This design was run with modified .lib files in place of the original ASAP7 PDK's. Gate delays, capacitances and power were changed (see the excerpt below), so these are not the results of the original ASAP7. The PDK's .lef, .gds and wire RC files are unchanged.

[config.mk]
export PLATFORM = asap7
export DESIGN_NAME = matrix_reader_flat
export DESIGN_NICKNAME = d
export VERILOG_FILES = /design/src/rtl/matrix_reader_pkg.sv /design/src/rtl/matrix_reader_if.sv /design/src/rtl/matrix_reader_index_counter.sv /design/src/rtl/matrix_reader.sv /design/src/flat_wrapper.sv
export SDC_FILE = /design/constraint.sdc
export NUM_CORES = 1
export LEC_CHECK = 0
export BUFFER_PORTS_ARGS = -buffer_cell BUFx4_ASAP7_75t_R
export CORE_MARGIN = 1
export CORE_UTILIZATION = 51
export CORNER = TC
export DETAILED_ROUTE_END_ITERATION = 8
export PLACE_DENSITY = 0.81
export SYNTH_ARGS = -nofsm -noshare
export SYNTH_HDL_FRONTEND = slang
export SYNTH_SLANG_ARGS = --single-unit
export TC_NLDM_LIB_FILES = /design/modified/asap7sc7p5t_AO_RVT_TT_nldm_211120.lib /design/modified/asap7sc7p5t_INVBUF_RVT_TT_nldm_220122.lib /design/modified/asap7sc7p5t_OA_RVT_TT_nldm_211120.lib /design/modified/asap7sc7p5t_SIMPLE_RVT_TT_nldm_211120.lib /design/modified/asap7sc7p5t_SEQ_RVT_TT_nldm_220123.lib
[constraint.sdc]
# times in ps, capacitances in fF
create_clock -name clk -period 290 [get_ports clk]
set_input_delay 58 -clock clk [delete_from_list [all_inputs] [get_ports clk]]
set_output_delay 58 -clock clk [all_outputs]
set_load 1 [all_outputs]
[src/rtl/matrix_reader_pkg.sv]
// matrix_reader shared constants, state encoding and helpers.
// Imported by the reader, its stream interface and its index counter.
package matrix_reader_pkg;

  localparam int MAX_DIM    = 5;
  localparam int ELEM_WIDTH = 8;
  localparam int DIM_BITS   = 3;
  localparam int DIM_W      = 4;

  typedef enum logic [2:0] {
    RD_IDLE,
    RD_CHECK,
    RD_ISSUE,
    RD_WAIT,
    RD_OUT,
    RD_FIN
  } rd_state_e;

  function automatic logic dim_ok(
    input logic [DIM_W-1:0] d
  );
    return (d != '0) &&
           (d <= DIM_W'(MAX_DIM));
  endfunction

endpackage

[src/rtl/matrix_reader_if.sv]
// matrix_reader element stream: valid/ready with coordinates.
// master drives the element, slave returns ready.
interface matrix_reader_if
  import matrix_reader_pkg::*;
();

  logic                  valid;
  logic                  ready;
  logic [ELEM_WIDTH-1:0] elem;
  logic [DIM_BITS-1:0]   row;
  logic [DIM_BITS-1:0]   col;
  logic                  eol;
  logic                  last;
  logic                  miss;

  modport master (
    output valid, elem, row, col,
    output eol, last, miss,
    input  ready
  );

  modport slave (
    input  valid, elem, row, col,
    input  eol, last, miss,
    output ready
  );

endinterface

[src/rtl/matrix_reader_index_counter.sv]
// Row-major row/col walker with clear and advance.
// Dims are compared against zero-extended indices.
module matrix_reader_index_counter
  import matrix_reader_pkg::*;
(
  input  logic                clk,
  input  logic                rst,
  input  logic                clear,
  input  logic                advance,
  input  logic [DIM_W-1:0]    m,
  input  logic [DIM_W-1:0]    n,
  output logic [DIM_BITS-1:0] row,
  output logic [DIM_BITS-1:0] col,
  output logic                eol,
  output logic                last
);

  assign eol  = (DIM_W'(col) == n - DIM_W'(1));
  assign last = eol &&
                (DIM_W'(row) == m - DIM_W'(1));

  // step col, wrapping into the next row at eol
  always_ff @(posedge clk) begin
    if (rst || clear) begin
      row <= '0;
      col <= '0;
    end else if (advance) begin
      if (eol) begin
        col <= '0;
        row <= row + DIM_BITS'(1);
      end else begin
        col <= col + DIM_BITS'(1);
      end
    end
  end

endmodule

[src/rtl/matrix_reader.sv]
// matrix_reader: walks a stored matrix row-major and streams it.
// Owns the storage rd_en edge protocol (strobe, gap, 1-cycle data).
module matrix_reader
  import matrix_reader_pkg::*;
(
  input  logic                  clk,
  input  logic                  rst,
  input  logic                  start,
  input  logic                  abort,
  input  logic [DIM_W-1:0]      req_m,
  input  logic [DIM_W-1:0]      req_n,
  input  logic                  req_slot,
  output logic                  busy,
  output logic                  done,
  output logic                  err,
  output logic [DIM_W-1:0]      query_m,
  output logic [DIM_W-1:0]      query_n,
  input  logic                  query_slot0_valid,
  input  logic                  query_slot1_valid,
  output logic                  rd_en,
  output logic [DIM_W-1:0]      rd_m,
  output logic [DIM_W-1:0]      rd_n,
  output logic                  rd_slot_idx,
  output logic [DIM_BITS-1:0]   rd_row_idx,
  output logic [DIM_BITS-1:0]   rd_col_idx,
  input  logic [ELEM_WIDTH-1:0] rd_elem,
  input  logic                  rd_elem_valid,
  matrix_reader_if.master       out
);

  rd_state_e             state;
  rd_state_e             next;
  logic [DIM_W-1:0]      m_q;
  logic [DIM_W-1:0]      n_q;
  logic                  slot_q;
  logic                  miss_q;
  logic [ELEM_WIDTH-1:0] elem_q;
  logic                  elem_miss_q;
  logic                  done_q;
  logic                  err_q;
  logic [DIM_BITS-1:0]   row;
  logic [DIM_BITS-1:0]   col;
  logic                  eol;
  logic                  last;
  logic                  hs;
  logic                  req_ok;
  logic                  slot_ok;
  logic                  go;
  logic                  adv;

  assign hs      = (state == RD_OUT) && out.ready;
  assign req_ok  = dim_ok(req_m) && dim_ok(req_n);
  assign slot_ok = slot_q ? query_slot1_valid
                          : query_slot0_valid;
  assign go      = (state == RD_IDLE) && start &&
                   !abort && req_ok;
  assign adv     = hs && !last && !abort;

  matrix_reader_index_counter u_cnt (
    .clk     (clk),
    .rst     (rst),
    .clear   (go),
    .advance (adv),
    .m       (m_q),
    .n       (n_q),
    .row     (row),
    .col     (col),
    .eol     (eol),
    .last    (last)
  );

  // state register
  always_ff @(posedge clk) begin
    if (rst) state <= RD_IDLE;
    else     state <= next;
  end

  // next state; abort overrides every transition
  always_comb begin
    next = state;
    unique case (state)
      RD_IDLE:  if (go) next = RD_CHECK;
      RD_CHECK: next = slot_ok ? RD_ISSUE : RD_IDLE;
      RD_ISSUE: next = RD_WAIT;
      RD_WAIT:  next = RD_OUT;
      RD_OUT: begin
        if (hs) next = last ? RD_FIN : RD_ISSUE;
      end
      RD_FIN:   next = RD_IDLE;
      default:  next = RD_IDLE;
    endcase
    if (abort) next = RD_IDLE;
  end

  // request latch, element capture, done/err pulses
  always_ff @(posedge clk) begin
    if (rst) begin
      m_q         <= '0;
      n_q         <= '0;
      slot_q      <= 1'b0;
      miss_q      <= 1'b0;
      elem_q      <= '0;
      elem_miss_q <= 1'b0;
      done_q      <= 1'b0;
      err_q       <= 1'b0;
    end else begin
      done_q <= 1'b0;
      err_q  <= 1'b0;
      if (!abort) begin
        unique case (state)
          RD_IDLE: begin
            if (start && !req_ok) begin
              err_q <= 1'b1;
            end else if (start) begin
              m_q    <= req_m;
              n_q    <= req_n;
              slot_q <= req_slot;
              miss_q <= 1'b0;
            end
          end
          RD_CHECK: begin
            if (!slot_ok) err_q <= 1'b1;
          end
          RD_WAIT: begin
            if (rd_elem_valid) begin
              elem_q      <= rd_elem;
              elem_miss_q <= 1'b0;
            end else begin
              elem_q      <= '0;
              elem_miss_q <= 1'b1;
              miss_q      <= 1'b1;
            end
          end
          RD_OUT: begin
            if (hs && last) begin
              done_q <= 1'b1;
              err_q  <= miss_q;
            end
          end
          default: ;
        endcase
      end
    end
  end

  assign busy        = (state != RD_IDLE);
  assign done        = done_q;
  assign err         = err_q;
  assign query_m     = m_q;
  assign query_n     = n_q;
  assign rd_en       = (state == RD_ISSUE);
  assign rd_m        = m_q;
  assign rd_n        = n_q;
  assign rd_slot_idx = slot_q;
  assign rd_row_idx  = row;
  assign rd_col_idx  = col;

  assign out.valid = (state == RD_OUT);
  assign out.elem  = elem_q;
  assign out.row   = row;
  assign out.col   = col;
  assign out.eol   = eol;
  assign out.last  = last;
  assign out.miss  = elem_miss_q;

endmodule
[src/flat_wrapper.sv]
// flat-port wrapper written by rule: the top's interface ports become plain ports
module matrix_reader_flat import matrix_reader_pkg::*;
  (clk, rst, start, abort, req_m, req_n, req_slot, busy, done, err, query_m, query_n, query_slot0_valid, query_slot1_valid, rd_en, rd_m, rd_n, rd_slot_idx, rd_row_idx, rd_col_idx, rd_elem, rd_elem_valid, out_valid, out_elem, out_row, out_col, out_eol, out_last, out_miss, out_ready);
  matrix_reader_if out_i ();
  input  logic clk;
  input  logic rst;
  input  logic start;
  input  logic abort;
  input  logic [DIM_W-1:0] req_m;
  input  logic [DIM_W-1:0] req_n;
  input  logic req_slot;
  output logic busy;
  output logic done;
  output logic err;
  output logic [DIM_W-1:0] query_m;
  output logic [DIM_W-1:0] query_n;
  input  logic query_slot0_valid;
  input  logic query_slot1_valid;
  output logic rd_en;
  output logic [DIM_W-1:0] rd_m;
  output logic [DIM_W-1:0] rd_n;
  output logic rd_slot_idx;
  output logic [DIM_BITS-1:0] rd_row_idx;
  output logic [DIM_BITS-1:0] rd_col_idx;
  input  logic [ELEM_WIDTH-1:0] rd_elem;
  input  logic rd_elem_valid;
  output wire logic [$bits(out_i.valid)-1:0] out_valid;
  output wire logic [$bits(out_i.elem)-1:0] out_elem;
  output wire logic [$bits(out_i.row)-1:0] out_row;
  output wire logic [$bits(out_i.col)-1:0] out_col;
  output wire logic [$bits(out_i.eol)-1:0] out_eol;
  output wire logic [$bits(out_i.last)-1:0] out_last;
  output wire logic [$bits(out_i.miss)-1:0] out_miss;
  input wire logic [$bits(out_i.ready)-1:0] out_ready;
  assign out_valid = out_i.valid;
  assign out_elem = out_i.elem;
  assign out_row = out_i.row;
  assign out_col = out_i.col;
  assign out_eol = out_i.eol;
  assign out_last = out_i.last;
  assign out_miss = out_i.miss;
  assign out_i.ready = out_ready;
  matrix_reader u_core (.clk(clk), .rst(rst), .start(start), .abort(abort), .req_m(req_m), .req_n(req_n), .req_slot(req_slot), .busy(busy), .done(done), .err(err), .query_m(query_m), .query_n(query_n), .query_slot0_valid(query_slot0_valid), .query_slot1_valid(query_slot1_valid), .rd_en(rd_en), .rd_m(rd_m), .rd_n(rd_n), .rd_slot_idx(rd_slot_idx), .rd_row_idx(rd_row_idx), .rd_col_idx(rd_col_idx), .rd_elem(rd_elem), .rd_elem_valid(rd_elem_valid), .out(out_i));
endmodule
[asap7_excerpts/config.mk]
# Some lines of asap7/config.mk
# A value set with ?= is a default, which the design's own settings replace.
export DONT_USE_CELLS          = *x1p*_ASAP7* *xp*_ASAP7*
export DONT_USE_CELLS          += SDF* ICG*
export IO_PLACER_H             ?= M4
export IO_PLACER_V             ?= M5
export PLACE_DENSITY ?= 0.60
export MIN_ROUTING_LAYER       ?= M2
export MIN_CLK_ROUTING_LAYER   ?= M4
export MAX_ROUTING_LAYER       ?= M7
[asap7_excerpts/tech.lef]
# Some lines of asap7/lef/asap7_tech_1x_201209.lef
LAYER M2
  TYPE ROUTING ;
  DIRECTION HORIZONTAL ;
  WIDTH 0.018 ;
  PITCH 0.045 0.036 ;
END M2
LAYER M3
  TYPE ROUTING ;
  DIRECTION VERTICAL ;
  PITCH 0.036 ;
  WIDTH 0.018 ;
END M3
LAYER M4
  TYPE ROUTING ;
  DIRECTION HORIZONTAL ;
  PITCH 0.048 ;
  WIDTH 0.024 ;
END M4
LAYER M5
  TYPE ROUTING ;
  DIRECTION VERTICAL ;
  PITCH 0.048 ;
  WIDTH 0.024 ;
END M5
LAYER M6
  TYPE ROUTING ;
  DIRECTION HORIZONTAL ;
  PITCH 0.064 ;
  WIDTH 0.032 ;
END M6
LAYER M7
  TYPE ROUTING ;
  DIRECTION VERTICAL ;
  PITCH 0.064 ;
  WIDTH 0.032 ;
  TYPE ROUTING ;
  DIRECTION VERTICAL ;
END M7
# Some lines of asap7/lef/asap7sc7p5t_28_R_1x_220121a.lef
SITE asap7sc7p5t
  CLASS CORE ;
  SIZE 0.054 BY 0.270 ;
END asap7sc7p5t
[asap7_excerpts/setRC.tcl]
# Some lines of asap7/setRC.tcl
# kohm/um and fF/um, for estimates until the routed wires are extracted.
set_layer_rc -layer M2 -resistance 4.62311E-02 -capacitance 1.84542E-01
set_layer_rc -layer M3 -resistance 3.63251E-02 -capacitance 1.53955E-01
set_layer_rc -layer M4 -resistance 2.03083E-02 -capacitance 1.89434E-01
set_layer_rc -layer M5 -resistance 1.93005E-02 -capacitance 1.71593E-01
set_layer_rc -layer M6 -resistance 1.18619E-02 -capacitance 1.76146E-01
set_layer_rc -layer M7 -resistance 1.25311E-02 -capacitance 1.47030E-01
set_wire_rc -signal -resistance 3.23151E-02 -capacitance 1.73323E-01
set_wire_rc -clock -resistance 5.13971E-02 -capacitance 1.44549E-01
[asap7_excerpts/modified/cells.lib]
/* modified .lib: these are not the original PDK's values */
/* An excerpt, not the whole library; the values are the modified ones that the flow read. Cells:
   for some kinds of gate, the type with the most instances after synthesis (run 1). Some cells of
   the worst setup path after layout (run 1) are included. Some of that path's arcs have their delay
   table, with only the index points near the path's slews and loads. Of an arc's conditions, only
   those that set its delay on the path are kept. Further tables are examples, with their first few
   index points only. Units and nominal conditions, the same in each file, are given once. Other
   cells, attributes and tables are omitted. */
/* /design/modified/asap7sc7p5t_AO_RVT_TT_nldm_211120.lib (modified) */
library (asap7sc7p5t_AO_RVT_TT_nldm_211120) {
  delay_model : table_lookup;
  capacitive_load_unit (1,ff);
  leakage_power_unit : "1pW";
  time_unit : "1ps";
  voltage_unit : "1V";
  input_threshold_pct_fall : 50;
  input_threshold_pct_rise : 50;
  nom_voltage : 0.7;
  output_threshold_pct_fall : 50;
  output_threshold_pct_rise : 50;
  slew_lower_threshold_pct_fall : 10;
  slew_lower_threshold_pct_rise : 10;
  slew_upper_threshold_pct_fall : 90;
  slew_upper_threshold_pct_rise : 90;
  lu_table_template (delay_template_7x7_x1) {
    variable_1 : input_net_transition;
    variable_2 : total_output_net_capacitance;
  }
  cell (AO21x1_ASAP7_75t_R) {
    area : 0.08748;
    leakage_power () {
      value : 105.56;
    }
    pin (Y) {
      direction : output;
      function : "(A1 * A2) + (B)";
      max_capacitance : 46.08;
      timing () {
        related_pin : "A1";
        timing_sense : positive_unate;
        timing_type : combinational;
        cell_rise (delay_template_7x7_x1) {
          index_1 ("5, 10");
          index_2 ("0.72, 1.44, 2.88");
          values ( \
            "13.9677, 16.7091, 21.6907", \
            "14.8958, 17.6359, 22.6129" \
          );
        }
      }
    }
    pin (A1) {
      direction : input;
      capacitance : 0.45594;
      rise_capacitance : 0.45594;
      fall_capacitance : 0.448933;
    }
    pin (A2) {
      direction : input;
      capacitance : 0.467416;
      rise_capacitance : 0.467416;
      fall_capacitance : 0.46708;
    }
    pin (B) {
      direction : input;
      capacitance : 0.468004;
      rise_capacitance : 0.462898;
      fall_capacitance : 0.468004;
    }
  }
}
/* /design/modified/asap7sc7p5t_INVBUF_RVT_TT_nldm_220122.lib (modified) */
library (asap7sc7p5t_INVBUF_RVT_TT_nldm_211120) {
  lu_table_template (delay_template_7x7_x1) {
    variable_1 : input_net_transition;
    variable_2 : total_output_net_capacitance;
  }
  power_lut_template (power_template_7x7_x1) {
    variable_1 : input_transition_time;
    variable_2 : total_output_net_capacitance;
  }
  cell (BUFx2_ASAP7_75t_R) {
    area : 0.0729;
    leakage_power () {
      value : 88.6769;
    }
    pin (Y) {
      direction : output;
      function : "A";
      max_capacitance : 92.16;
      internal_power () {
        related_pin : "A";
        rise_power (power_template_7x7_x1) {
          index_1 ("5, 10");
          index_2 ("1.44, 2.88, 5.76");
          values ( \
            "0.145986, 0.152967, 0.159272", \
            "0.142924, 0.149326, 0.156465" \
          );
        }
      }
    }
    pin (A) {
      direction : input;
      capacitance : 0.379338;
      rise_capacitance : 0.379338;
      fall_capacitance : 0.379303;
    }
  }
  cell (BUFx6f_ASAP7_75t_R) {
    area : 0.1458;
    pin (Y) {
      direction : output;
      function : "A";
      max_capacitance : 184.32;
      timing () {
        related_pin : "A";
        timing_sense : positive_unate;
        timing_type : combinational;
        cell_rise (delay_template_7x7_x1) {
          index_1 ("5, 10");
          index_2 ("2.88, 5.76");
          values ( \
            "10.4291, 12.1484", \
            "11.6581, 13.3738" \
          );
        }
      }
    }
    pin (A) {
      direction : input;
      capacitance : 0.854038;
      rise_capacitance : 0.8532;
      fall_capacitance : 0.854038;
    }
  }
  cell (INVx1_ASAP7_75t_R) {
    area : 0.04374;
    leakage_power () {
      value : 40.4155;
    }
    pin (Y) {
      direction : output;
      function : "!A";
      max_capacitance : 46.08;
      internal_power () {
        related_pin : "A";
        rise_power (power_template_7x7_x1) {
          index_1 ("5, 10");
          index_2 ("0.72, 1.44");
          values ( \
            "0.113066, 0.116024", \
            "0.1081, 0.110891" \
          );
        }
      }
    }
    pin (A) {
      direction : input;
      capacitance : 0.52074;
      rise_capacitance : 0.52074;
      fall_capacitance : 0.520503;
    }
  }
  cell (INVx3_ASAP7_75t_R) {
    area : 0.0729;
    pin (Y) {
      direction : output;
      function : "!A";
      max_capacitance : 92.16;
      timing () {
        related_pin : "A";
        timing_sense : negative_unate;
        timing_type : combinational;
        cell_rise (delay_template_7x7_x1) {
          index_1 ("10, 20, 40");
          index_2 ("1.44, 2.88, 5.76");
          values ( \
            "4.84513, 6.26523, 8.79734", \
            "6.43265, 8.32471, 11.28", \
            "8.56093, 11.2744, 15.3149" \
          );
        }
      }
    }
    pin (A) {
      direction : input;
      capacitance : 1.48416;
      rise_capacitance : 1.48322;
      fall_capacitance : 1.48416;
    }
  }
}
/* /design/modified/asap7sc7p5t_OA_RVT_TT_nldm_211120.lib (modified) */
library (asap7sc7p5t_OA_RVT_TT_nldm_211120) {
  lu_table_template (delay_template_7x7_x1) {
    variable_1 : input_net_transition;
    variable_2 : total_output_net_capacitance;
  }
  cell (OA211x2_ASAP7_75t_R) {
    area : 0.11664;
    leakage_power () {
      value : 163.199;
    }
    pin (Y) {
      direction : output;
      function : "(A1 * B * C) + (A2 * B * C)";
      max_capacitance : 92.16;
    }
    pin (A1) {
      direction : input;
      capacitance : 0.434402;
      rise_capacitance : 0.429979;
      fall_capacitance : 0.434402;
    }
    pin (A2) {
      direction : input;
      capacitance : 0.460048;
      rise_capacitance : 0.459819;
      fall_capacitance : 0.460048;
    }
    pin (B) {
      direction : input;
      capacitance : 0.350493;
      rise_capacitance : 0.350493;
      fall_capacitance : 0.344919;
    }
    pin (C) {
      direction : input;
      capacitance : 0.359964;
      rise_capacitance : 0.359964;
      fall_capacitance : 0.352312;
    }
  }
  cell (OA21x2_ASAP7_75t_R) {
    area : 0.10206;
    pin (Y) {
      direction : output;
      function : "(A1 * B) + (A2 * B)";
      max_capacitance : 92.16;
      timing () {
        related_pin : "B";
        timing_sense : positive_unate;
        timing_type : combinational;
        when : "(A1 * !A2)";
        cell_fall (delay_template_7x7_x1) {
          index_1 ("5, 10, 20");
          index_2 ("1.44, 2.88");
          values ( \
            "17.5853, 20.6925", \
            "19.4585, 22.5628", \
            "23.1998, 26.3041" \
          );
        }
      }
    }
    pin (A1) {
      direction : input;
      capacitance : 0.493669;
      rise_capacitance : 0.486959;
      fall_capacitance : 0.493669;
    }
    pin (A2) {
      direction : input;
      capacitance : 0.520553;
      rise_capacitance : 0.519692;
      fall_capacitance : 0.520553;
    }
    pin (B) {
      direction : input;
      capacitance : 0.509662;
      rise_capacitance : 0.509662;
      fall_capacitance : 0.502949;
    }
  }
}
/* /design/modified/asap7sc7p5t_SIMPLE_RVT_TT_nldm_211120.lib (modified) */
library (asap7sc7p5t_SIMPLE_RVT_TT_nldm_211120) {
  lu_table_template (delay_template_7x7_x1) {
    variable_1 : input_net_transition;
    variable_2 : total_output_net_capacitance;
  }
  cell (AND3x1_ASAP7_75t_R) {
    area : 0.08748;
    leakage_power () {
      value : 74.5624;
    }
    pin (Y) {
      direction : output;
      function : "(A * B * C)";
      max_capacitance : 46.08;
      timing () {
        related_pin : "A";
        timing_sense : positive_unate;
        timing_type : combinational;
        cell_rise (delay_template_7x7_x1) {
          index_1 ("5, 10");
          index_2 ("0.72, 1.44");
          values ( \
            "16.4274, 19.2642", \
            "17.3993, 20.2715" \
          );
        }
      }
    }
    pin (A) {
      direction : input;
      capacitance : 0.430521;
      rise_capacitance : 0.430044;
      fall_capacitance : 0.430521;
    }
    pin (B) {
      direction : input;
      capacitance : 0.403701;
      rise_capacitance : 0.403701;
      fall_capacitance : 0.395004;
    }
    pin (C) {
      direction : input;
      capacitance : 0.403172;
      rise_capacitance : 0.403172;
      fall_capacitance : 0.393672;
    }
  }
  cell (NAND2x1_ASAP7_75t_R) {
    area : 0.08748;
    leakage_power () {
      value : 57.4784;
    }
    pin (Y) {
      direction : output;
      function : "(!A) + (!B)";
      max_capacitance : 46.08;
      timing () {
        related_pin : "A";
        timing_sense : negative_unate;
        timing_type : combinational;
        cell_rise (delay_template_7x7_x1) {
          index_1 ("5, 10");
          index_2 ("0.72, 1.44");
          values ( \
            "12.0374, 15.4759", \
            "14.0273, 17.5786" \
          );
        }
      }
    }
    pin (A) {
      direction : input;
      capacitance : 0.752539;
      rise_capacitance : 0.752539;
      fall_capacitance : 0.725018;
    }
    pin (B) {
      direction : input;
      capacitance : 0.752652;
      rise_capacitance : 0.751521;
      fall_capacitance : 0.752652;
    }
  }
  cell (NOR2x1_ASAP7_75t_R) {
    area : 0.08748;
    leakage_power () {
      value : 60.7265;
    }
    pin (Y) {
      direction : output;
      function : "(!A * !B)";
      max_capacitance : 46.08;
      timing () {
        related_pin : "A";
        timing_sense : negative_unate;
        timing_type : combinational;
        cell_rise (delay_template_7x7_x1) {
          index_1 ("5, 10");
          index_2 ("0.72, 1.44, 2.88");
          values ( \
            "8.16661, 10.6354, 15.4988", \
            "9.48967, 11.9779, 16.8667" \
          );
        }
      }
    }
    pin (A) {
      direction : input;
      capacitance : 0.75102;
      rise_capacitance : 0.722807;
      fall_capacitance : 0.75102;
    }
    pin (B) {
      direction : input;
      capacitance : 0.762885;
      rise_capacitance : 0.762885;
      fall_capacitance : 0.761033;
    }
  }
  cell (OR3x1_ASAP7_75t_R) {
    area : 0.08748;
    leakage_power () {
      value : 103.726;
    }
    pin (Y) {
      direction : output;
      function : "(A) + (B) + (C)";
      max_capacitance : 46.08;
    }
    pin (A) {
      direction : input;
      capacitance : 0.544188;
      rise_capacitance : 0.544188;
      fall_capacitance : 0.542259;
    }
    pin (B) {
      direction : input;
      capacitance : 0.508817;
      rise_capacitance : 0.498404;
      fall_capacitance : 0.508817;
    }
    pin (C) {
      direction : input;
      capacitance : 0.50908;
      rise_capacitance : 0.497695;
      fall_capacitance : 0.50908;
    }
  }
  cell (OR4x1_ASAP7_75t_R) {
    area : 0.10206;
    pin (Y) {
      direction : output;
      function : "(A) + (B) + (C) + (D)";
      max_capacitance : 46.08;
      timing () {
        related_pin : "B";
        timing_sense : positive_unate;
        timing_type : combinational;
        cell_fall (delay_template_7x7_x1) {
          index_1 ("10, 20");
          index_2 ("1.44, 2.88");
          values ( \
            "35.8849, 41.8865", \
            "37.8598, 43.8607" \
          );
        }
      }
    }
    pin (A) {
      direction : input;
      capacitance : 0.548481;
      rise_capacitance : 0.548481;
      fall_capacitance : 0.545098;
    }
    pin (B) {
      direction : input;
      capacitance : 0.507707;
      rise_capacitance : 0.497788;
      fall_capacitance : 0.507707;
    }
    pin (C) {
      direction : input;
      capacitance : 0.503955;
      rise_capacitance : 0.494067;
      fall_capacitance : 0.503955;
    }
    pin (D) {
      direction : input;
      capacitance : 0.521853;
      rise_capacitance : 0.510409;
      fall_capacitance : 0.521853;
    }
  }
  cell (XNOR2x1_ASAP7_75t_R) {
    area : 0.17496;
    leakage_power () {
      value : 155.673;
    }
    pin (Y) {
      direction : output;
      function : "(A * B) + (!A * !B)";
      max_capacitance : 46.08;
      timing () {
        related_pin : "A";
        timing_sense : positive_unate;
        timing_type : combinational;
        when : "B";
        cell_fall (delay_template_7x7_x1) {
          index_1 ("5, 10");
          index_2 ("1.44, 2.88");
          values ( \
            "12.9606, 15.6414", \
            "14.0538, 16.7883" \
          );
        }
      }
    }
    pin (A) {
      direction : input;
      capacitance : 1.58034;
      rise_capacitance : 1.54581;
      fall_capacitance : 1.58034;
    }
    pin (B) {
      direction : input;
      capacitance : 1.577;
      rise_capacitance : 1.56566;
      fall_capacitance : 1.577;
    }
  }
}
/* /design/modified/asap7sc7p5t_SEQ_RVT_TT_nldm_220123.lib (modified) */
library (asap7sc7p5t_SEQ_RVT_TT_nldm_220123) {
  lu_table_template (delay_template_7x7) {
    variable_1 : input_net_transition;
    variable_2 : total_output_net_capacitance;
  }
  power_lut_template (passive_power_template_7x1) {
    variable_1 : input_transition_time;
  }
  cell (DFFHQNx1_ASAP7_75t_R) {
    area : 0.2916;
    leakage_power () {
      value : 176.897;
    }
    pin (QN) {
      direction : output;
      function : "IQN";
      max_capacitance : 46.08;
      timing () {
        related_pin : "CLK";
        timing_sense : non_unate;
        timing_type : rising_edge;
        cell_fall (delay_template_7x7) {
          index_1 ("10, 20");
          index_2 ("0.72, 1.44");
          values ( \
            "52.3202, 58.1268", \
            "55.9514, 61.7597" \
          );
        }
      }
    }
    pin (CLK) {
      direction : input;
      capacitance : 0.41302;
      rise_capacitance : 0.412786;
      fall_capacitance : 0.41302;
      internal_power () {
        when : "(!D * !QN)";
        fall_power (passive_power_template_7x1) {
          index_1 ("5, 10");
          values ( \
            "0.4935, 0.490548" \
          );
        }
      }
    }
    pin (D) {
      direction : input;
      capacitance : 0.486175;
      rise_capacitance : 0.486175;
      fall_capacitance : 0.483464;
    }
    ff (IQN,IQNN) {
      clocked_on : "CLK";
      next_state : "!D";
    }
  }
}
Results with the modified .lib:
======== Word-level counts from Yosys, hierarchy flattened ========
Cells that the tools add are included.
storage, ports and cells
  word-level logic and storage cells ...... 77
  bits in registers ....................... 30
  output and inout bits ................... 45
cells by class
  bitwise gates (word level) .............. 3
  reduce and logical (&&, ||, !) cells .... 28
  $lt $le $gt $ge ......................... 2
  eq/ne operators ......................... 11
  add/sub/neg operators ................... 4
  muxes and demuxes ....................... 18
operator list
  kind                                                                               number
  3-bit one-hot mux with 5 select lines                                              1
  1-bit logical AND                                                                  12
  3-bit 2-to-1 mux                                                                   4
  1-bit 2-to-1 mux                                                                   9
  3-bit by 4-bit == test with 1-bit output                                           2
  4-bit by 3-bit less-or-equal comparator with 1-bit output (second input constant)  2
  8-bit 2-to-1 mux                                                                   1
  2-bit inequality test (second input constant)                                      4
  4-bit nonzero test                                                                 2
  4-bit by 1-bit subtractor with 4-bit output (second input constant)                2
  3-bit by 1-bit adder with 3-bit output (second input constant)                     2
  3-bit by 2-bit == test with 1-bit output (second input constant)                   2
  2-bit AND reduction                                                                3
  5-bit AND reduction                                                                1
  4-bit AND reduction                                                                1
  3-bit by 1-bit == test with 1-bit output (second input constant)                   1
  3-bit == test (second input constant)                                              1
  1-bit logical NOT                                                                  3
  3-bit logical NOT                                                                  1
  1-bit inverter                                                                     3
  1-bit one-hot mux with 3 select lines                                              1
  3-bit nonzero test                                                                 1
  3-bit OR reduction                                                                 1
  2-bit 2-to-1 mux                                                                   1
  other kinds (5)                                                                    5

======== Longest topological paths before layout ========
Gate-level depths: netlist (run 1).
  depth in word-level cells ............... 7
  mapped depth ............................ 9
  mapped depth without buffers ............ 7

======== By module ========
A second synthesis (run 1) with hierarchy kept.
second synthesis, totals
  cell total of the unflattened synthesis .. 239
  area total of the unflattened synthesis .. 27.789 um2
modules (own cells, without submodules)
  module                       instances  area each (um2)  cells an instance
  matrix_reader                1          19.829           172
  matrix_reader_index_counter  1          7.961            67

======== Worst setup path after synthesis (run 1) ========
OpenSTA, ideal clock, no wires.
  path kind ............................... register -> register
  start point ............................. register u_core.u_cnt.row[1]
  end point ............................... register u_core.err_q, in the netlist u_core.err
  data arrival time ....................... 228.3 ps
  cell stages (with the launch flop) ...... 8
  setup time .............................. 19.4 ps
  path slack .............................. 42.3 ps
  clock period less this slack ............ 247.7 ps
  cells stage by stage .................... DFFHQNx1 XNOR2x1 OR3x1 OA21x2 OR4x1 INVx3 AND4x1 OA21x2
between the ends
  longest elaborated chain between the ends .. 5
RTL lines
  element                                   line                               RTL
  start, declared                           matrix_reader_index_counter.sv:12  output logic [DIM_BITS-1:0] row,
  start signal, assigned                    matrix_reader_index_counter.sv:30  row <= row + DIM_BITS'(1);
  3-bit by 4-bit == test with 1-bit output  matrix_reader_index_counter.sv:20  (DIM_W'(row) == m - DIM_W'(1));
  1-bit logical AND                         matrix_reader_index_counter.sv:19  assign last = eol &&
  via out_last                              flat_wrapper.sv:32                 output wire logic [$bits(out_i.last)-1:0] out_last;
  1-bit logical AND                         matrix_reader.sv:135               if (hs && last) begin
  1-bit 2-to-1 mux                          matrix_reader.sv:135
  1-bit one-hot mux with 3 select lines     matrix_reader.sv:110               unique case (state)
  end signal, assigned                      matrix_reader.sv:137               err_q <= miss_q;
  end, declared                             matrix_reader.sv:40                logic err_q;
The timed path passes the listed nets, and every way through them passes these cells.
A chain may end at the register's enable or synchronous reset.

======== Worst setup path after layout (run 1) ========
  start point ............................. register u_core.n_q[1], in the netlist u_core.query_n[1]
  end point ............................... output port out_last
between the ends
  longest elaborated chain between the ends .. 3
RTL lines
  element                                      line                               RTL
  start, declared                              matrix_reader.sv:34                logic [DIM_W-1:0] n_q;
  start signal, assigned                       matrix_reader.sv:116               n_q <= req_n;
  4-bit by 1-bit subtractor with 4-bit output  matrix_reader_index_counter.sv:18  assign eol = (DIM_W'(col) == n - DIM_W'(1));
  3-bit by 4-bit == test with 1-bit output     matrix_reader_index_counter.sv:18
  1-bit logical AND                            matrix_reader_index_counter.sv:19
  end, declared                                flat_wrapper.sv:32
No other way between the ends.

======== Cells and area after synthesis (run 1), for the excerpt's cell types ========
instances and area
  cell type         number  area (um2)
  BUFx2             35      2.552
  INVx1             35      1.531
  DFFHQNx1          30      8.748
  AND3x1            12      1.050
  AO21x1            12      1.050
  OA211x2           11      1.283
  OA21x2            11      1.123
  NAND2x1           10      0.875
  OR3x1             10      0.875
  NOR2x1            6       0.525
  XNOR2x1           2       0.350
  OR4x1             2       0.204
  INVx3             2       0.146
  BUFx6f            1       0.146
  other types (16)  43      5.570
  all cells         222     26.025

======== Slew, load and delay along the final worst setup path (run 1) ========
Extracted parasitics: loads include the wires, and delays are computed at the effective capacitance, not at the whole load.
start of the path
  path kind ............................... register -> output
  launch clock arrival .................... 31.6 ps
arcs
  cell type  arc      transitions  input wire delay (ps)  input slew (ps)  fanout  load capacitance (fF)  arc delay (ps)  arrival at the output (ps)
  DFFHQNx1   CLK->QN  rise->fall   0.0                    18.1             2       1.07                   58.1            89.7
  BUFx3      A->Y     fall->fall   0.1                    23.9             1       1.83                   16.9            106.6
  XNOR2x1    A->Y     fall->fall   0.2                    6.7              2       1.45                   13.3            120.2
  OR3x1      A->Y     fall->fall   0.1                    10.2             2       1.74                   28.8            149.1
  OA21x2     B->Y     fall->fall   0.1                    17.7             2       1.05                   21.5            170.6
  OR4x1      B->Y     fall->fall   0.1                    10.2             2       2.06                   38.4            209.1
  INVx3      A->Y     fall->rise   0.3                    21.9             2       1.68                   6.9             216.2
  BUFx6f     A->Y     rise->rise   0.3                    7.6              1       1.11                   10.0            226.5
at the end point
  data arrival time ....................... 226.6 ps
  required time ........................... 232.0 ps
  path slack .............................. 5.4 ps

Results with the modified .lib:
==> results of run 1 <==
power groups by stage:
stage	clock (mW)	combinational [mW]	sequential (mW)
after floorplan	0	0.0163	0.112
after global placement	0	0.0286	0.112
after detailed placement	0	0.0289	0.112
after CTS	0.0755	0.0307	0.107
after global routing	0.0795	0.0323	0.107
final	0.0752	0.0306	0.107
kinds of logic after synthesis:
group | count (synthesis)
xor+xnor | 4
simple gates | 56
compound gates | 56
flops | 30
buf+inv | 76
path summary, 6_finish.rpt:
check,endpoint,slack [ps],from,cells past startpoint
setup reg to reg,u_core.err$_SDFF_PP0_,35,u_core.query_n[1]$_SDFFE_PP0P_,9
setup / recovery,out_last,5,u_core.query_n[1]$_SDFFE_PP0P_,7
hold reg to reg,u_core.out.elem[6]$_SDFFE_PP0P_,60,u_core.out.elem[6]$_SDFFE_PP0P_,2
hold / removal,u_core.done$_SDFF_PP0_,37,out_ready,2
state kept, by name (all words and copies together), names as in the netlist:
| signal | cells |
|---|---|
| u_core.u_cnt.row | 3 |
| u_core.u_cnt.col | 3 |
| u_core.query_n | 4 |
| u_core.miss_q | 1 |
| u_core.rd_slot_idx | 1 |
| u_core.done | 1 |
| u_core.out.elem | 8 |
| u_core.err | 1 |
| u_core.query_m | 4 |
| u_core.out.miss | 1 |
| u_core.state | 3 |
placed cells by master, fill, tap and decap left out, types with 3 or more instances in the layout:
cell type,Yosys,routed
OA21x2,11,11
OAI21x1,3,3
INVx2,1,3
BUFx3,2,18
OA211x2,11,11
BUFx4,0,68
BUFx2,35,5
AND2x2,5,5
AOI211x1,3,3
AO211x2,3,3
INVx1,35,35
OR3x1,10,10
AO22x1,8,8
AO21x1,12,12
NAND2x1,10,10
AND4x1,8,8
NOR2x1,6,6
DFFHQNx1,30,30
AND3x1,12,12
cell type report:
type	count	area [um2]
inverters	38	1.735
clock buffers	6	0.6853
multi-input cells	116	12.67
fillers	267	15.53
well taps	52	1.516
flip-flops and latches	30	8.748
repair buffers	87	8.661
clock inverters	2	0.1166
metal layers:
metal | track usage | up-vias | routed length (um)
M3 | 0.1545 | 130 | 244
M5 | 0.04755 | 0 | 37
M2 | 0.1670 | 1027 | 202
M1 | - | 835 | -
M6 | 0 | 0 | 0
M4 | 0.02826 | 48 | 39
M7 | 0 | - | 0
stage by stage:
| step | utilization | TNS [ps] |
|---|---|---|
| after floorplan | - | 0 |
| after global placement | 0.6527 | 0 |
| after detailed placement | 0.6527 | 0 |
| after CTS | 0.6867 | 0 |
| after global routing | 0.6873 | -2.707 |
| final | 0.6873 | 0 |
repair_timing:
item / CTS / global route
resized for setup: 1 / 1
pin swaps: 4 / 1
setup endpoints to repair: 1 / 1
endpoints found under the hold margin: 0 / 0
setup buffers: 10 / 0
cell usage after synthesis, types with 3 or more instances:
library cell  number
OA21x2            11
AO21x1            12
AND3x1            12
NAND2x1           10
OAI21x1            3
AOI211x1           3
AO211x2            3
AND2x2             5
OA211x2           11
OR3x1             10
INVx1             35
NOR2x1             6
BUFx2             35
AND4x1             8
AO22x1             8
DFFHQNx1          30
worst max-delay path, cell delays in order, from the launching register on:
cell      delay (ps)
DFFHQNx1          58
BUFx3             17
XNOR2x1           13
OR3x1             29
OA21x2            22
OR4x1             38
INVx3              7
BUFx6f            10
==> out/summary.log, run 1 <==
qor: run_status.run_status finished clean
qor: routing.route.antenna.remaining_nets 0
qor: sta.min_period 284.6 ps
qor: power.comb_power_share 0.144
qor: sta.worst_slew_margin_rel 0.8028
qor: critical_path.critical_path.max_fanout 2
qor: logic_synthesis.area_fraction_in_compound_gates_after_synthesis 0.2639
qor: logic_synthesis.synthDominantCellAreaShare 0.3361
qor: critical_path.element_type_at_the_critical_path_end output port
qor: routing.initialDrtViolationCount 38
qor: power.sequentialPowerShare 0.503
qor: clocking.htreeDepth 2
qor: power.sw_frac 0.2450
qor: critical_path.crit_path_start_kind flip-flop
qor: placement.place.detailed.hpwl 428.6 um
qor: placement.place.detailed.instances 313
qor: floorplanning.floorplan.initialDensity 0.5241
qor: placement.placed_area 32.41 um2
qor: logic_synthesis.ys_types 30
qor: sta.max_clock_freq 3513 MHz
qor: routing.number_of_vias_in_the_routed_layout 2040
qor: cells_and_area.area_delta_synth_final 31.15%
qor: logic_synthesis.post_synth_inst_count 222
qor: floorplanning.die-area 83.59 um2
qor: cells_and_area.num-nets-final 303
qor: floorplanning.die_h 9.143 um
qor: routing.route.detailed.drc 0
qor: critical_path.data_required_critical_path 232 ps
qor: global_routing.gr-usage-all-layers 0.08112
qor: logic_synthesis.synth_comb_area_leader compound AO/OA/AOI/OAI gates
qor: sta.period_share 0.9815
qor: global_routing.pin_count_of_the_biggest_net_entering_global_routing 11
qor: run.max_cap_violations 0
qor: logic_synthesis.synthSimpleGateAreaFrac 0.1972
qor: critical_path.cp_data_arrival_time 227 ps
qor: critical_path.worst-setup-path-type flip-flop to output port
qor: sta.final_max_slew_viols 0
qor: placement.placer_congestion 0.5157
qor: sta.final.hold.worst_slack 36.58 ps
qor: clocking.clock_path_buffers 2
qor: clocking.clk_pin_slew_worst_paths 20 ps
qor: logic_synthesis.postSynthRegisterBits 30
qor: placement.preCtsSetupSlack 21.29 ps
qor: global_routing.via_count_of_the_first_global_routing_pass 2038
qor: logic_synthesis.synth-warning-count 1
qor: logic_synthesis.synth_fa_ha_area_frac 0
qor: cells_and_area.stdcell_count 331
qor: sta.fin_ws 5.374 ps
qor: power.cell_internal_pwr 160.8 uW
qor: global_routing.grt_overflow 0
qor: clocking.clockRootBuffer BUFx2
qor: logic_synthesis.synthDominantAreaCellType DFFHQNx1
qor: power.p_sw 52.21 uW
qor: routing.wl_per_cell 1.583 um
qor: floorplanning.core_area 49.66 um2
qor: routing.wl 524 um
qor: global_routing.grt_first_pass_wirelength 889 um
qor: logic_synthesis.synth-seq-area-share 0.3361
qor: cells_and_area.layout-drive-gt1-share 0.4695
qor: clocking.cts_buffers 5
qor: clocking.insertion_delay 33 ps
qor: routing.viasPerCell 6.163
qor: sta.final_count_of_negative_setup_slack_endpoints 0
qor: logic_synthesis.netlist_area 26.03 um2
qor: logic_synthesis.synth_top_flop_cell DFFHQNx1
qor: logic_synthesis.ys_async_sr_fraction 0
qor: power.power.total 213.1 uW
qor: logic_synthesis.post_synthesis_mean_instance_area 0.1172 um2
qor: cells_and_area.post-route-cell-area 34.13 um2
qor: sta.grt_setup_unrepaired true
qor: floorplanning.io-pin-count 70
qor: sta.slew_worst_pin 63.11 ps
qor: sta.timing_hold_violations_final 0
qor: floorplanning.die_width 9.143 um
qor: logic_synthesis.synth_xor_area_frac 0.02577
qor: power.p_clk_frac 0.353
qor: placement.place.port_buffers 69
qor: clocking.cts_tree built
qor: logic_synthesis.yosys-top-cells-area DFFHQNx1 (34%), BUFx2 (9.8%), INVx1 (5.9%)
qor: logic_synthesis.syn_nets 247
qor: power.vdd_ir_drop_max 1.633 mV
qor: routing.detail_route.first_pass.iterations 2
qor: floorplanning.standard_cell_rows 26
qor: sta.fin_skew 2.845 ps
qor: worst_hold_path.min-delay-path-class primary input to flip-flop
qor: clocking.cts_hold_buf 0
qor: power.leakage 29.40 nW
qor: clocking.number_of_sinks_on_the_clock_net 30
qor: cells_and_area.insertedDiodeCount 0
qor: power.p_per_area 6243 nW/um2
No activity file was read; power rests on OpenSTA's default activity.
==> run 2: changes to the inputs <==
CORE_UTILIZATION = 46   (was 51)
PLACE_DENSITY = 0.77   (was 0.81)
clock period = 244 ps   (was 290 ps; I/O delays follow)
Results with the modified .lib:
==> run 2 against run 1 <==
Final cell count increased by 4.2%. Non-clock buffer count increased by 12. Critical path depth unchanged. First-iteration DRC count decreased by 32%. Combinational power increased by 17%. Flip-flop and latch count unchanged. Highest routed layer unchanged. Largest power group unchanged. Register-to-register slack got worse by 52 ps. The run now ends with setup timing unresolved. Clock power increased by 1%.
==> out/summary.log, run 2 (synthesis results as in run 1) <==
qor: routing.route.antenna.remaining_nets 0 [unchanged]
qor: clocking.cts_hold_buf 0 [unchanged]
qor: placement.place.port_buffers 69 [unchanged]
qor: cells_and_area.area_delta_synth_final 35.24% [was 31.15%]
qor: floorplanning.io-pin-count 70 [unchanged]
qor: sta.final_max_slew_viols 0 [unchanged]
qor: critical_path.path_cells BUFx3 > XNOR2x1 > OR3x1 > OA21x2 > OR4x1 > INVx3 > BUFx6f [unchanged]
qor: clocking.clk_pin_slew_worst_paths 19 ps [was 20 ps]
qor: sta.fin_skew 2.920 ps [was 2.845 ps]
qor: clocking.clockRootBuffer BUFx2 [unchanged]
qor: cells_and_area.final_common_cell BUFx4 [unchanged]
qor: placement.placer_congestion 0.5168 [was 0.5157]
qor: critical_path.crit_slowest_cell DFFHQNx1 [unchanged]
qor: run_status.run_status finished with violations [was finished clean]
qor: sta.fin_ws -30.76 ps [was 5.374 ps]
qor: floorplanning.core_area 54.33 um2 [was 49.66 um2]
qor: clocking.cts_tree built [unchanged]
qor: power.leakage 31.13 nW [was 29.40 nW]
qor: global_routing.grt_overflow 0 [unchanged]
qor: floorplanning.floorplan.initialDensity 0.4791 [was 0.5241]
qor: worst_hold_path.hold_path.startpoint out_ready [unchanged]
qor: floorplanning.die_h 9.521 um [was 9.143 um]
qor: sta.slew_worst_pin 43.82 ps [was 63.11 ps]
qor: cells_and_area.layout-drive-gt1-share 0.4914 [was 0.4695]
qor: sta.worst_slew_margin_rel 0.8631 [was 0.8028]
qor: global_routing.via_count_of_the_first_global_routing_pass 1956 [was 2038]
qor: sta.min_period 274.8 ps
qor: sta.max_clock_freq 3639 MHz
qor: critical_path.data_required_critical_path 195 ps [was 232 ps]
qor: routing.route.m3.wl 236 um [was 244 um]
qor: routing.m4RoutedLength 50 um [was 39 um]
qor: global_routing.pin_count_of_the_biggest_net_entering_global_routing 11 [unchanged]
qor: placement.place.detailed.hpwl 445.8 um [was 428.6 um]
qor: sta.grt_setup_unrepaired true [unchanged]
qor: cells_and_area.insertedDiodeCount 0 [unchanged]
qor: critical_path.cp_data_arrival_time 226 ps [was 227 ps]
qor: run_status.failed_checks setup timing
qor: critical_path.timing.critical_path.max_delay_family simple AND/OR/NAND/NOR gates [unchanged]
qor: routing.detail_route.first_pass.iterations 2 [unchanged]
qor: critical_path.element_type_at_the_critical_path_end output port [unchanged]
qor: critical_path.ff2ff_setup_slack -17 ps [was 35 ps]
qor: worst_hold_path.min-delay-path-class primary input to flip-flop [unchanged]
qor: routing.wl 538 um [was 524 um]
qor: floorplanning.die-area 90.65 um2 [was 83.59 um2]
qor: critical_path.crit_path_start_kind flip-flop [unchanged]
qor: sta.final_count_of_negative_setup_slack_endpoints 8 [was 0]
qor: clocking.htreeDepth 2 [unchanged]
qor: cells_and_area.mostFrequentLayoutCells BUFx4 (67), INVx1 (35), DFFHQNx1 (30) [was BUFx4 (68), INVx1 (35), DFFHQNx1 (30)]
qor: cells_and_area.num-nets-final 315 [was 303]
qor: critical_path.worst_r2r_path_depth 10 [was 9]
qor: critical_path.cp_num_buf_inv 3 [unchanged]
qor: routing.wl_per_cell 1.559 um [was 1.583 um]
qor: routing.wl_m2 204 um [was 202 um]
qor: worst_hold_path.holdPathEnd u_core.done$_SDFF_PP0_ [unchanged]
qor: sta.period_share 1.126
qor: critical_path.worst-setup-path-type flip-flop to output port [unchanged]
qor: critical_path.critical_path.max_fanout 3 [was 2]
qor: sta.timing_hold_violations_final 0 [unchanged]
qor: run.max_cap_violations 0 [unchanged]
qor: placement.place.detailed.instances 330 [was 313]
qor: critical_path.cp_slowest_stage_delay 58 ps [about the same]
qor: routing.viasPerCell 6.113 [was 6.163]
qor: routing.number_of_vias_in_the_routed_layout 2109 [was 2040]
qor: cells_and_area.largest_reg_flops 8 [unchanged]
qor: power.vdd_ir_drop_max 2.085 mV [was 1.633 mV]
qor: global_routing.gr-usage-all-layers 0.07474 [was 0.08112]
qor: routing.initialDrtViolationCount 26 [was 38]
qor: clocking.cts_buffers 5 [unchanged]
qor: critical_path.r2r-start u_core.query_n[1]$_SDFFE_PP0P_ [unchanged]
qor: floorplanning.die_width 9.521 um [was 9.143 um]
qor: clocking.clock_path_buffers 2 [unchanged]
qor: power.p_per_area 6817 nW/um2 [was 6243 nW/um2]
qor: floorplanning.standard_cell_rows 27 [was 26]
qor: cells_and_area.final_core_util 0.6479 [was 0.6873]
qor: routing.route.detailed.drc 0 [unchanged]
qor: cells_and_area.stdcell_count 345 [was 331]
qor: clocking.insertion_delay 33 ps [about the same]
qor: worst_hold_path.min_delay_path_depth 2 [unchanged]
qor: clocking.number_of_sinks_on_the_clock_net 30 [unchanged]
qor: critical_path.worst_r2r_endpoint u_core.u_cnt.col[0]$_SDFFE_PP0P_ [was u_core.err$_SDFF_PP0_]
qor: global_routing.grt_first_pass_wirelength 860 um [was 889 um]
[run 2: changes by cell type in the layout (fill, tap and decap cells not counted), sizes merged]
cell	before	now
BUF	93	105
[run 2: layer usage]
metal  vias up  GRT usage  share of wire
M2        1075     0.1552           0.38
M3         125     0.1366           0.44
M5           0    0.04271          0.086
M4          50    0.03445          0.093
M6           0          0              0
M1         859          -              -
M7           -          0              0
[run 2: timing repair]
action                     CTS  global route
setup buffers                4             3
pin swaps                    5             9
setup endpoints to repair    2             8
resized for setup            4             2
[run 2: how the worst max path moves through the flow]
stage	startpoint	to	slack (ps)	depth (start not counted)
after floorplan	u_core.u_cnt.col[1]$_SDFFE_PP0P_	u_core.state[2]$_SDFFE_PP0P_	-1	7
after global placement	u_core.query_n[1]$_SDFFE_PP0P_	out_last	-0.6	7
after detailed placement	u_core.query_n[1]$_SDFFE_PP0P_	out_last	-2	7
after CTS	u_core.query_n[1]$_SDFFE_PP0P_	out_last	-32	7
after global routing	u_core.query_n[1]$_SDFFE_PP0P_	out_last	-41	7
final	u_core.query_n[1]$_SDFFE_PP0P_	out_last	-31	7
[run 2: per-stage QoR]
stage | hold slack (ps) | setup slack (ps) | total power [mW] | area, um2 | setup TNS [ps]
final | 28.40 | -30.76 | 0.2399 | 35.20 | -118.6
after global routing | 26.26 | -41.28 | 0.2469 | 35.20 | -196.6
after CTS | 26.57 | -31.59 | 0.2410 | 34.88 | -84.60
after detailed placement | 60.30 | -1.705 | 0.1684 | 33.78 | -1.705
after global placement | 60.27 | -0.5507 | 0.1681 | 33.78 | -0.5507
after floorplan | 51.57 | -1.273 | 0.1522 | 26.03 | -5.012
[run 2: cell type report]
cell class	instances	area (um2)
multi-input cells	116	12.67
fillers	318	19.13
clock inverters	2	0.1458
well taps	54	1.575
clock buffers	6	0.5103
repair buffers	99	9.812
inverters	38	1.735
flip-flops and latches	30	8.748
[run 2: power breakdown]
part           switching, mW  internal, mW  leakage (nW)
clock                 0.0467        0.0295         0.476
sequential          0.000949         0.127          5.06
combinational         0.0146        0.0213          25.6
total                 0.0623         0.178          31.1
==> run 3: changes to the inputs <==
ABC_AREA = 1   (was default)
CORE_UTILIZATION = 48   (was 46)
PLACE_DENSITY = 0.79   (was 0.77)
Results with the modified .lib:
==> run 3 against run 2 <==
The flow now finishes without violations. Hold slack worse by 3.2 ps. Flip-flop and latch count stayed put. Power is 1.3% lower. Design area is 9.2% higher. Routed wire length is 5.4% higher. First-iteration DRC count is 27% lower. Non-clock buffer count is 1 lower. Clock power is 3.0% higher. Critical path type unchanged. Critical endpoint unchanged. Largest cell class unchanged. Largest power group unchanged.
==> out/summary.log, run 3 <==
qor: routing.route.detailed.drc 0 [unchanged]
qor: logic_synthesis.yosys-top-cells-area DFFHQNx1 (30%), AOI21x1 (9.5%), NOR2x1 (8.0%) [was DFFHQNx1 (34%), BUFx2 (9.8%), INVx1 (5.9%)]
qor: clocking.number_of_sinks_on_the_clock_net 30 [unchanged]
qor: critical_path.timing.critical_path.from u_core.query_m[1]$_SDFFE_PP0P_ [was u_core.query_n[1]$_SDFFE_PP0P_]
qor: cells_and_area.final_core_util 0.6535 [was 0.6479]
qor: sta.worst_slew_margin_rel 0.8625 [was 0.8631]
qor: sta.setup-tns-final 0 ps [was -118.6 ps]
qor: clocking.clock_path_buffers 2 [unchanged]
qor: critical_path.r2r-start u_core.query_n[1]$_SDFFE_PP0P_ [unchanged]
qor: routing.wl 567 um [was 538 um]
qor: floorplanning.io-pin-count 70 [unchanged]
qor: placement.placed_area 35.84 um2 [was 33.78 um2]
qor: power.comb_power_share 0.134 [was 0.150]
qor: critical_path.crit_slowest_cell DFFHQNx1 [unchanged]
qor: critical_path.path_cells BUFx3 > XOR2x2 > NOR2x1 > NOR2x1 > NOR3x1 > AND2x4 > BUFx6f [was BUFx3 > XNOR2x1 > OR3x1 > OA21x2 > OR4x1 > INVx3 > BUFx6f]
qor: critical_path.cp_slowest_stage_delay 58 ps [about the same]
qor: sta.slew_worst_pin 43.99 ps [was 43.82 ps]
qor: routing.wl_per_cell 1.484 um [was 1.559 um]
qor: logic_synthesis.netlist_area 29.45 um2 [was 26.03 um2]
qor: routing.number_of_vias_in_the_routed_layout 2187 [was 2109]
qor: power.sequentialPowerShare 0.535 [was 0.533]
qor: cells_and_area.multi_input_area 14.84 um2 [was 12.67 um2]
qor: clocking.cts_hold_buf 0 [unchanged]
qor: worst_hold_path.min_delay_path_depth 2 [unchanged]
qor: global_routing.grt_overflow 0 [unchanged]
qor: global_routing.gr-usage-all-layers 0.07365 [was 0.07474]
qor: critical_path.worst-setup-path-type flip-flop to output port [unchanged]
qor: clocking.cts_tree built [unchanged]
qor: floorplanning.standard_cell_rows 28 [was 27]
qor: cells_and_area.largest_reg_flops 8 [unchanged]
qor: critical_path.total_number_of_cells_along_the_worst_setup_path 7 [unchanged]
qor: critical_path.timing.critical_path.max_delay_family flip-flops [was simple AND/OR/NAND/NOR gates]
qor: critical_path.element_type_at_the_critical_path_end output port [unchanged]
qor: floorplanning.core_area 58.79 um2 [was 54.33 um2]
qor: sta.fin_skew 3.203 ps [was 2.920 ps]
qor: power.p_clk_frac 0.332 [was 0.318]
qor: logic_synthesis.syn_nets 282 [was 247]
qor: sta.period_share 0.9823 [was 1.126]
qor: floorplanning.die_width 9.833 um [was 9.521 um]
qor: sta.min_period 239.7 ps [was 274.8 ps]
qor: sta.final_max_slew_viols 0 [unchanged]
qor: cells_and_area.layout-drive-gt1-share 0.4356 [was 0.4914]
qor: routing.detail_route.first_pass.iterations 3 [was 2]
qor: critical_path.ff2ff_setup_slack 32 ps [was -17 ps]
qor: logic_synthesis.yosysMostFrequentCell INVx1
qor: critical_path.cp_num_buf_inv 2 [was 3]
qor: placement.placer_congestion 0.5301 [was 0.5168]
qor: placement.place.port_buffers 69 [unchanged]
qor: critical_path.cp_data_arrival_time 191 ps [was 226 ps]
qor: critical_path.worst_r2r_endpoint u_core.u_cnt.row[0]$_SDFFE_PP0P_ [was u_core.u_cnt.col[0]$_SDFFE_PP0P_]
qor: logic_synthesis.synth_top_flop_cell DFFHQNx1 [unchanged]
qor: logic_synthesis.post_synth_inst_count 257 [was 222]
qor: cells_and_area.post-route-cell-area 38.42 um2 [was 35.20 um2]
qor: critical_path.critical_path.max_fanout 3 [unchanged]
qor: routing.viasPerCell 5.725 [was 6.113]
qor: cells_and_area.num-nets-final 350 [was 315]
qor: cells_and_area.filler_instances 329 [was 318]
qor: logic_synthesis.synthDominantCellAreaShare 0.2970 [was 0.3361]
qor: cells_and_area.area_delta_synth_final 30.44% [was 35.24%]
qor: power.p_per_area 6165 nW/um2 [was 6817 nW/um2]
qor: power.power.total 236.8 uW [was 239.9 uW]
qor: logic_synthesis.synthDominantAreaCellType DFFHQNx1 [unchanged]
qor: critical_path.worst_r2r_path_depth 12 [was 10]
qor: logic_synthesis.netlist_top_cells_count INVx1 (46), DFFHQNx1 (30), BUFx2 (29), NOR2x1 (27), AOI21x1 (24) [was BUFx2 (35), INVx1 (35), DFFHQNx1 (30), AND3x1 (12), AO21x1 (12)]
qor: run_status.run_status finished clean [was finished with violations]
qor: logic_synthesis.synth-warning-count 1 [unchanged]
qor: clocking.clk_pin_slew_worst_paths 22 ps [was 19 ps]
qor: logic_synthesis.postSynthRegisterBits 30 [unchanged]
qor: cells_and_area.final_common_cell BUFx4 [unchanged]
qor: clocking.htreeDepth 2 [unchanged]
qor: power.p_sw 64.55 uW [was 62.30 uW]
qor: routing.initialDrtViolationCount 19 [was 26]
qor: floorplanning.die_h 9.833 um [was 9.521 um]
qor: worst_hold_path.min-delay-path-class primary input to flip-flop [unchanged]
qor: power.vdd_ir_drop_max 1.587 mV [was 2.085 mV]
qor: logic_synthesis.ys_types 33 [was 30]
qor: sta.max_clock_freq 4172 MHz [was 3639 MHz]
qor: power.sw_frac 0.2725 [was 0.2596]
qor: logic_synthesis.post_synthesis_mean_instance_area 0.1146 um2 [was 0.1172 um2]
qor: sta.final_count_of_negative_setup_slack_endpoints 0 [was 8]
qor: logic_synthesis.synth-seq-area-share 0.2970 [was 0.3361]
qor: critical_path.timing.critical_path.to out_last [unchanged]
qor: critical_path.crit_path_start_kind flip-flop [unchanged]
qor: cells_and_area.layout.area.seq 8.748 um2 [unchanged]
qor: critical_path.cp_common_cell NOR2x1
qor: power.cell_internal_pwr 172.3 uW [was 177.6 uW]
qor: floorplanning.die-area 96.69 um2 [was 90.65 um2]
qor: global_routing.via_count_of_the_first_global_routing_pass 2164 [was 1956]
qor: sta.grt_setup_unrepaired true [unchanged]
qor: cells_and_area.insertedDiodeCount 0 [unchanged]
qor: clocking.insertion_delay 34 ps [was 33 ps]
qor: run.max_cap_violations 0 [unchanged]
qor: global_routing.pin_count_of_the_biggest_net_entering_global_routing 13 [was 11]
qor: clocking.cts_buffers 5 [unchanged]
qor: placement.place.detailed.hpwl 456.3 um [was 445.8 um]
qor: power.leakage 32.38 nW [was 31.13 nW]
qor: critical_path.data_required_critical_path 195 ps [about the same]
qor: logic_synthesis.ys_async_sr_fraction 0 [unchanged]
qor: cells_and_area.mostFrequentLayoutCells BUFx4 (67), INVx1 (46), DFFHQNx1 (30) [was BUFx4 (67), INVx1 (35), DFFHQNx1 (30)]
qor: sta.timing_hold_violations_final 0 [unchanged]
qor: routing.route.antenna.remaining_nets 0 [unchanged]
qor: global_routing.grt_first_pass_wirelength 912 um [was 860 um]
qor: floorplanning.floorplan.initialDensity 0.5010 [was 0.4791]
qor: clocking.clockRootBuffer BUFx2 [unchanged]
run 3: cell types whose count changed in the layout (fill, tap and decap cells not counted), moves of 10 or more:
cell / previous run / this run
OA21x2: 11 / 1
OA211x2: 11 / 1
INVx1: 35 / 46
AOI21x1: 1 / 24
NOR2x1: 6 / 27
INVx2: 2 / 12
run 3: worst min-delay path by stage:
stage,slack [ps],to,startpoint
after floorplan,47,u_core.rd_slot_idx$_SDFFE_PP0P_,req_slot
after global placement,58,u_core.out.elem[0]$_SDFFE_PP0P_,u_core.out.elem[0]$_SDFFE_PP0P_
after detailed placement,58,u_core.out.elem[1]$_SDFFE_PP0P_,u_core.out.elem[1]$_SDFFE_PP0P_
after CTS,24,u_core.done$_SDFF_PP0_,out_ready
after global routing,22,u_core.done$_SDFF_PP0_,out_ready
final,25,u_core.done$_SDFF_PP0_,out_ready
run 3: cell families after synthesis:
| kind of cell | count (synthesis) | share of synthesized area |
|---|---|---|
| buffers and inverters | 96 | 0.2010 |
| XOR/XNOR | 9 | 0.05099 |
| flip-flops | 30 | 0.2970 |
| AND/OR/NAND/NOR | 74 | 0.2584 |
| AO/OA/AOI/OAI | 48 | 0.1926 |
run 3: through the flow:
stage	instances	setup slack, ps	hold WS [ps]
2_1_floorplan	257	35.07	47.16
3_3_place_gp	354	24.72	57.54
3_5_place_dp	354	19.86	58.25
4_1_cts	376	-0.4268	24.28
5_1_grt	382	-4.379	22.47
6_report	382	4.328	25.24
run 3: area by class of cell:
| cell class | instances | share of cell area |
|---|---|---|
| well taps | 56 | 0.04250 |
| flip-flops and latches | 30 | 0.2277 |
| multi-input cells | 131 | 0.3863 |
| clock inverters | 2 | 0.003795 |
| clock buffers | 6 | 0.01328 |
| repair buffers | 98 | 0.2524 |
| inverters | 59 | 0.07400 |
run 3: power groups by stage:
| stage | sequential, mW | clock [mW] | combinational, mW |
|---|---|---|---|
| after global routing | 0.127 | 0.0839 | 0.0332 |
| after global placement | 0.132 | 0 | 0.0301 |
| after detailed placement | 0.132 | 0 | 0.0304 |
| final | 0.127 | 0.0785 | 0.0316 |
| after floorplan | 0.132 | 0 | 0.0174 |
| after CTS | 0.127 | 0.0794 | 0.0317 |
run 3: what timing repair did:
item                       4_1_cts  5_1_grt
pin swaps                        7        8
setup endpoints to repair        2        2
gates resized for setup          2        4
setup buffers                   14        6
run 3: metal layers:
layer,GRT usage,part of all wire,routed length (um),vias up
M3,0.1416,0.47,265,130
M7,0,0,0,-
M2,0.1435,0.36,205,1119
M1,-,-,-,897
M5,0.03686,0.055,31,0
M4,0.04078,0.11,64,41
M6,0,0,0,0
run 3: worst register-to-register path: cells and delay by family, from the launching register on:
| kind | cells | stage delay [ps] |
|---|---|---|
| simple gates | 6 | 70 |
| flops | 1 | 54 |
| xor+xnor | 1 | 19 |
| buf+inv | 5 | 57 |
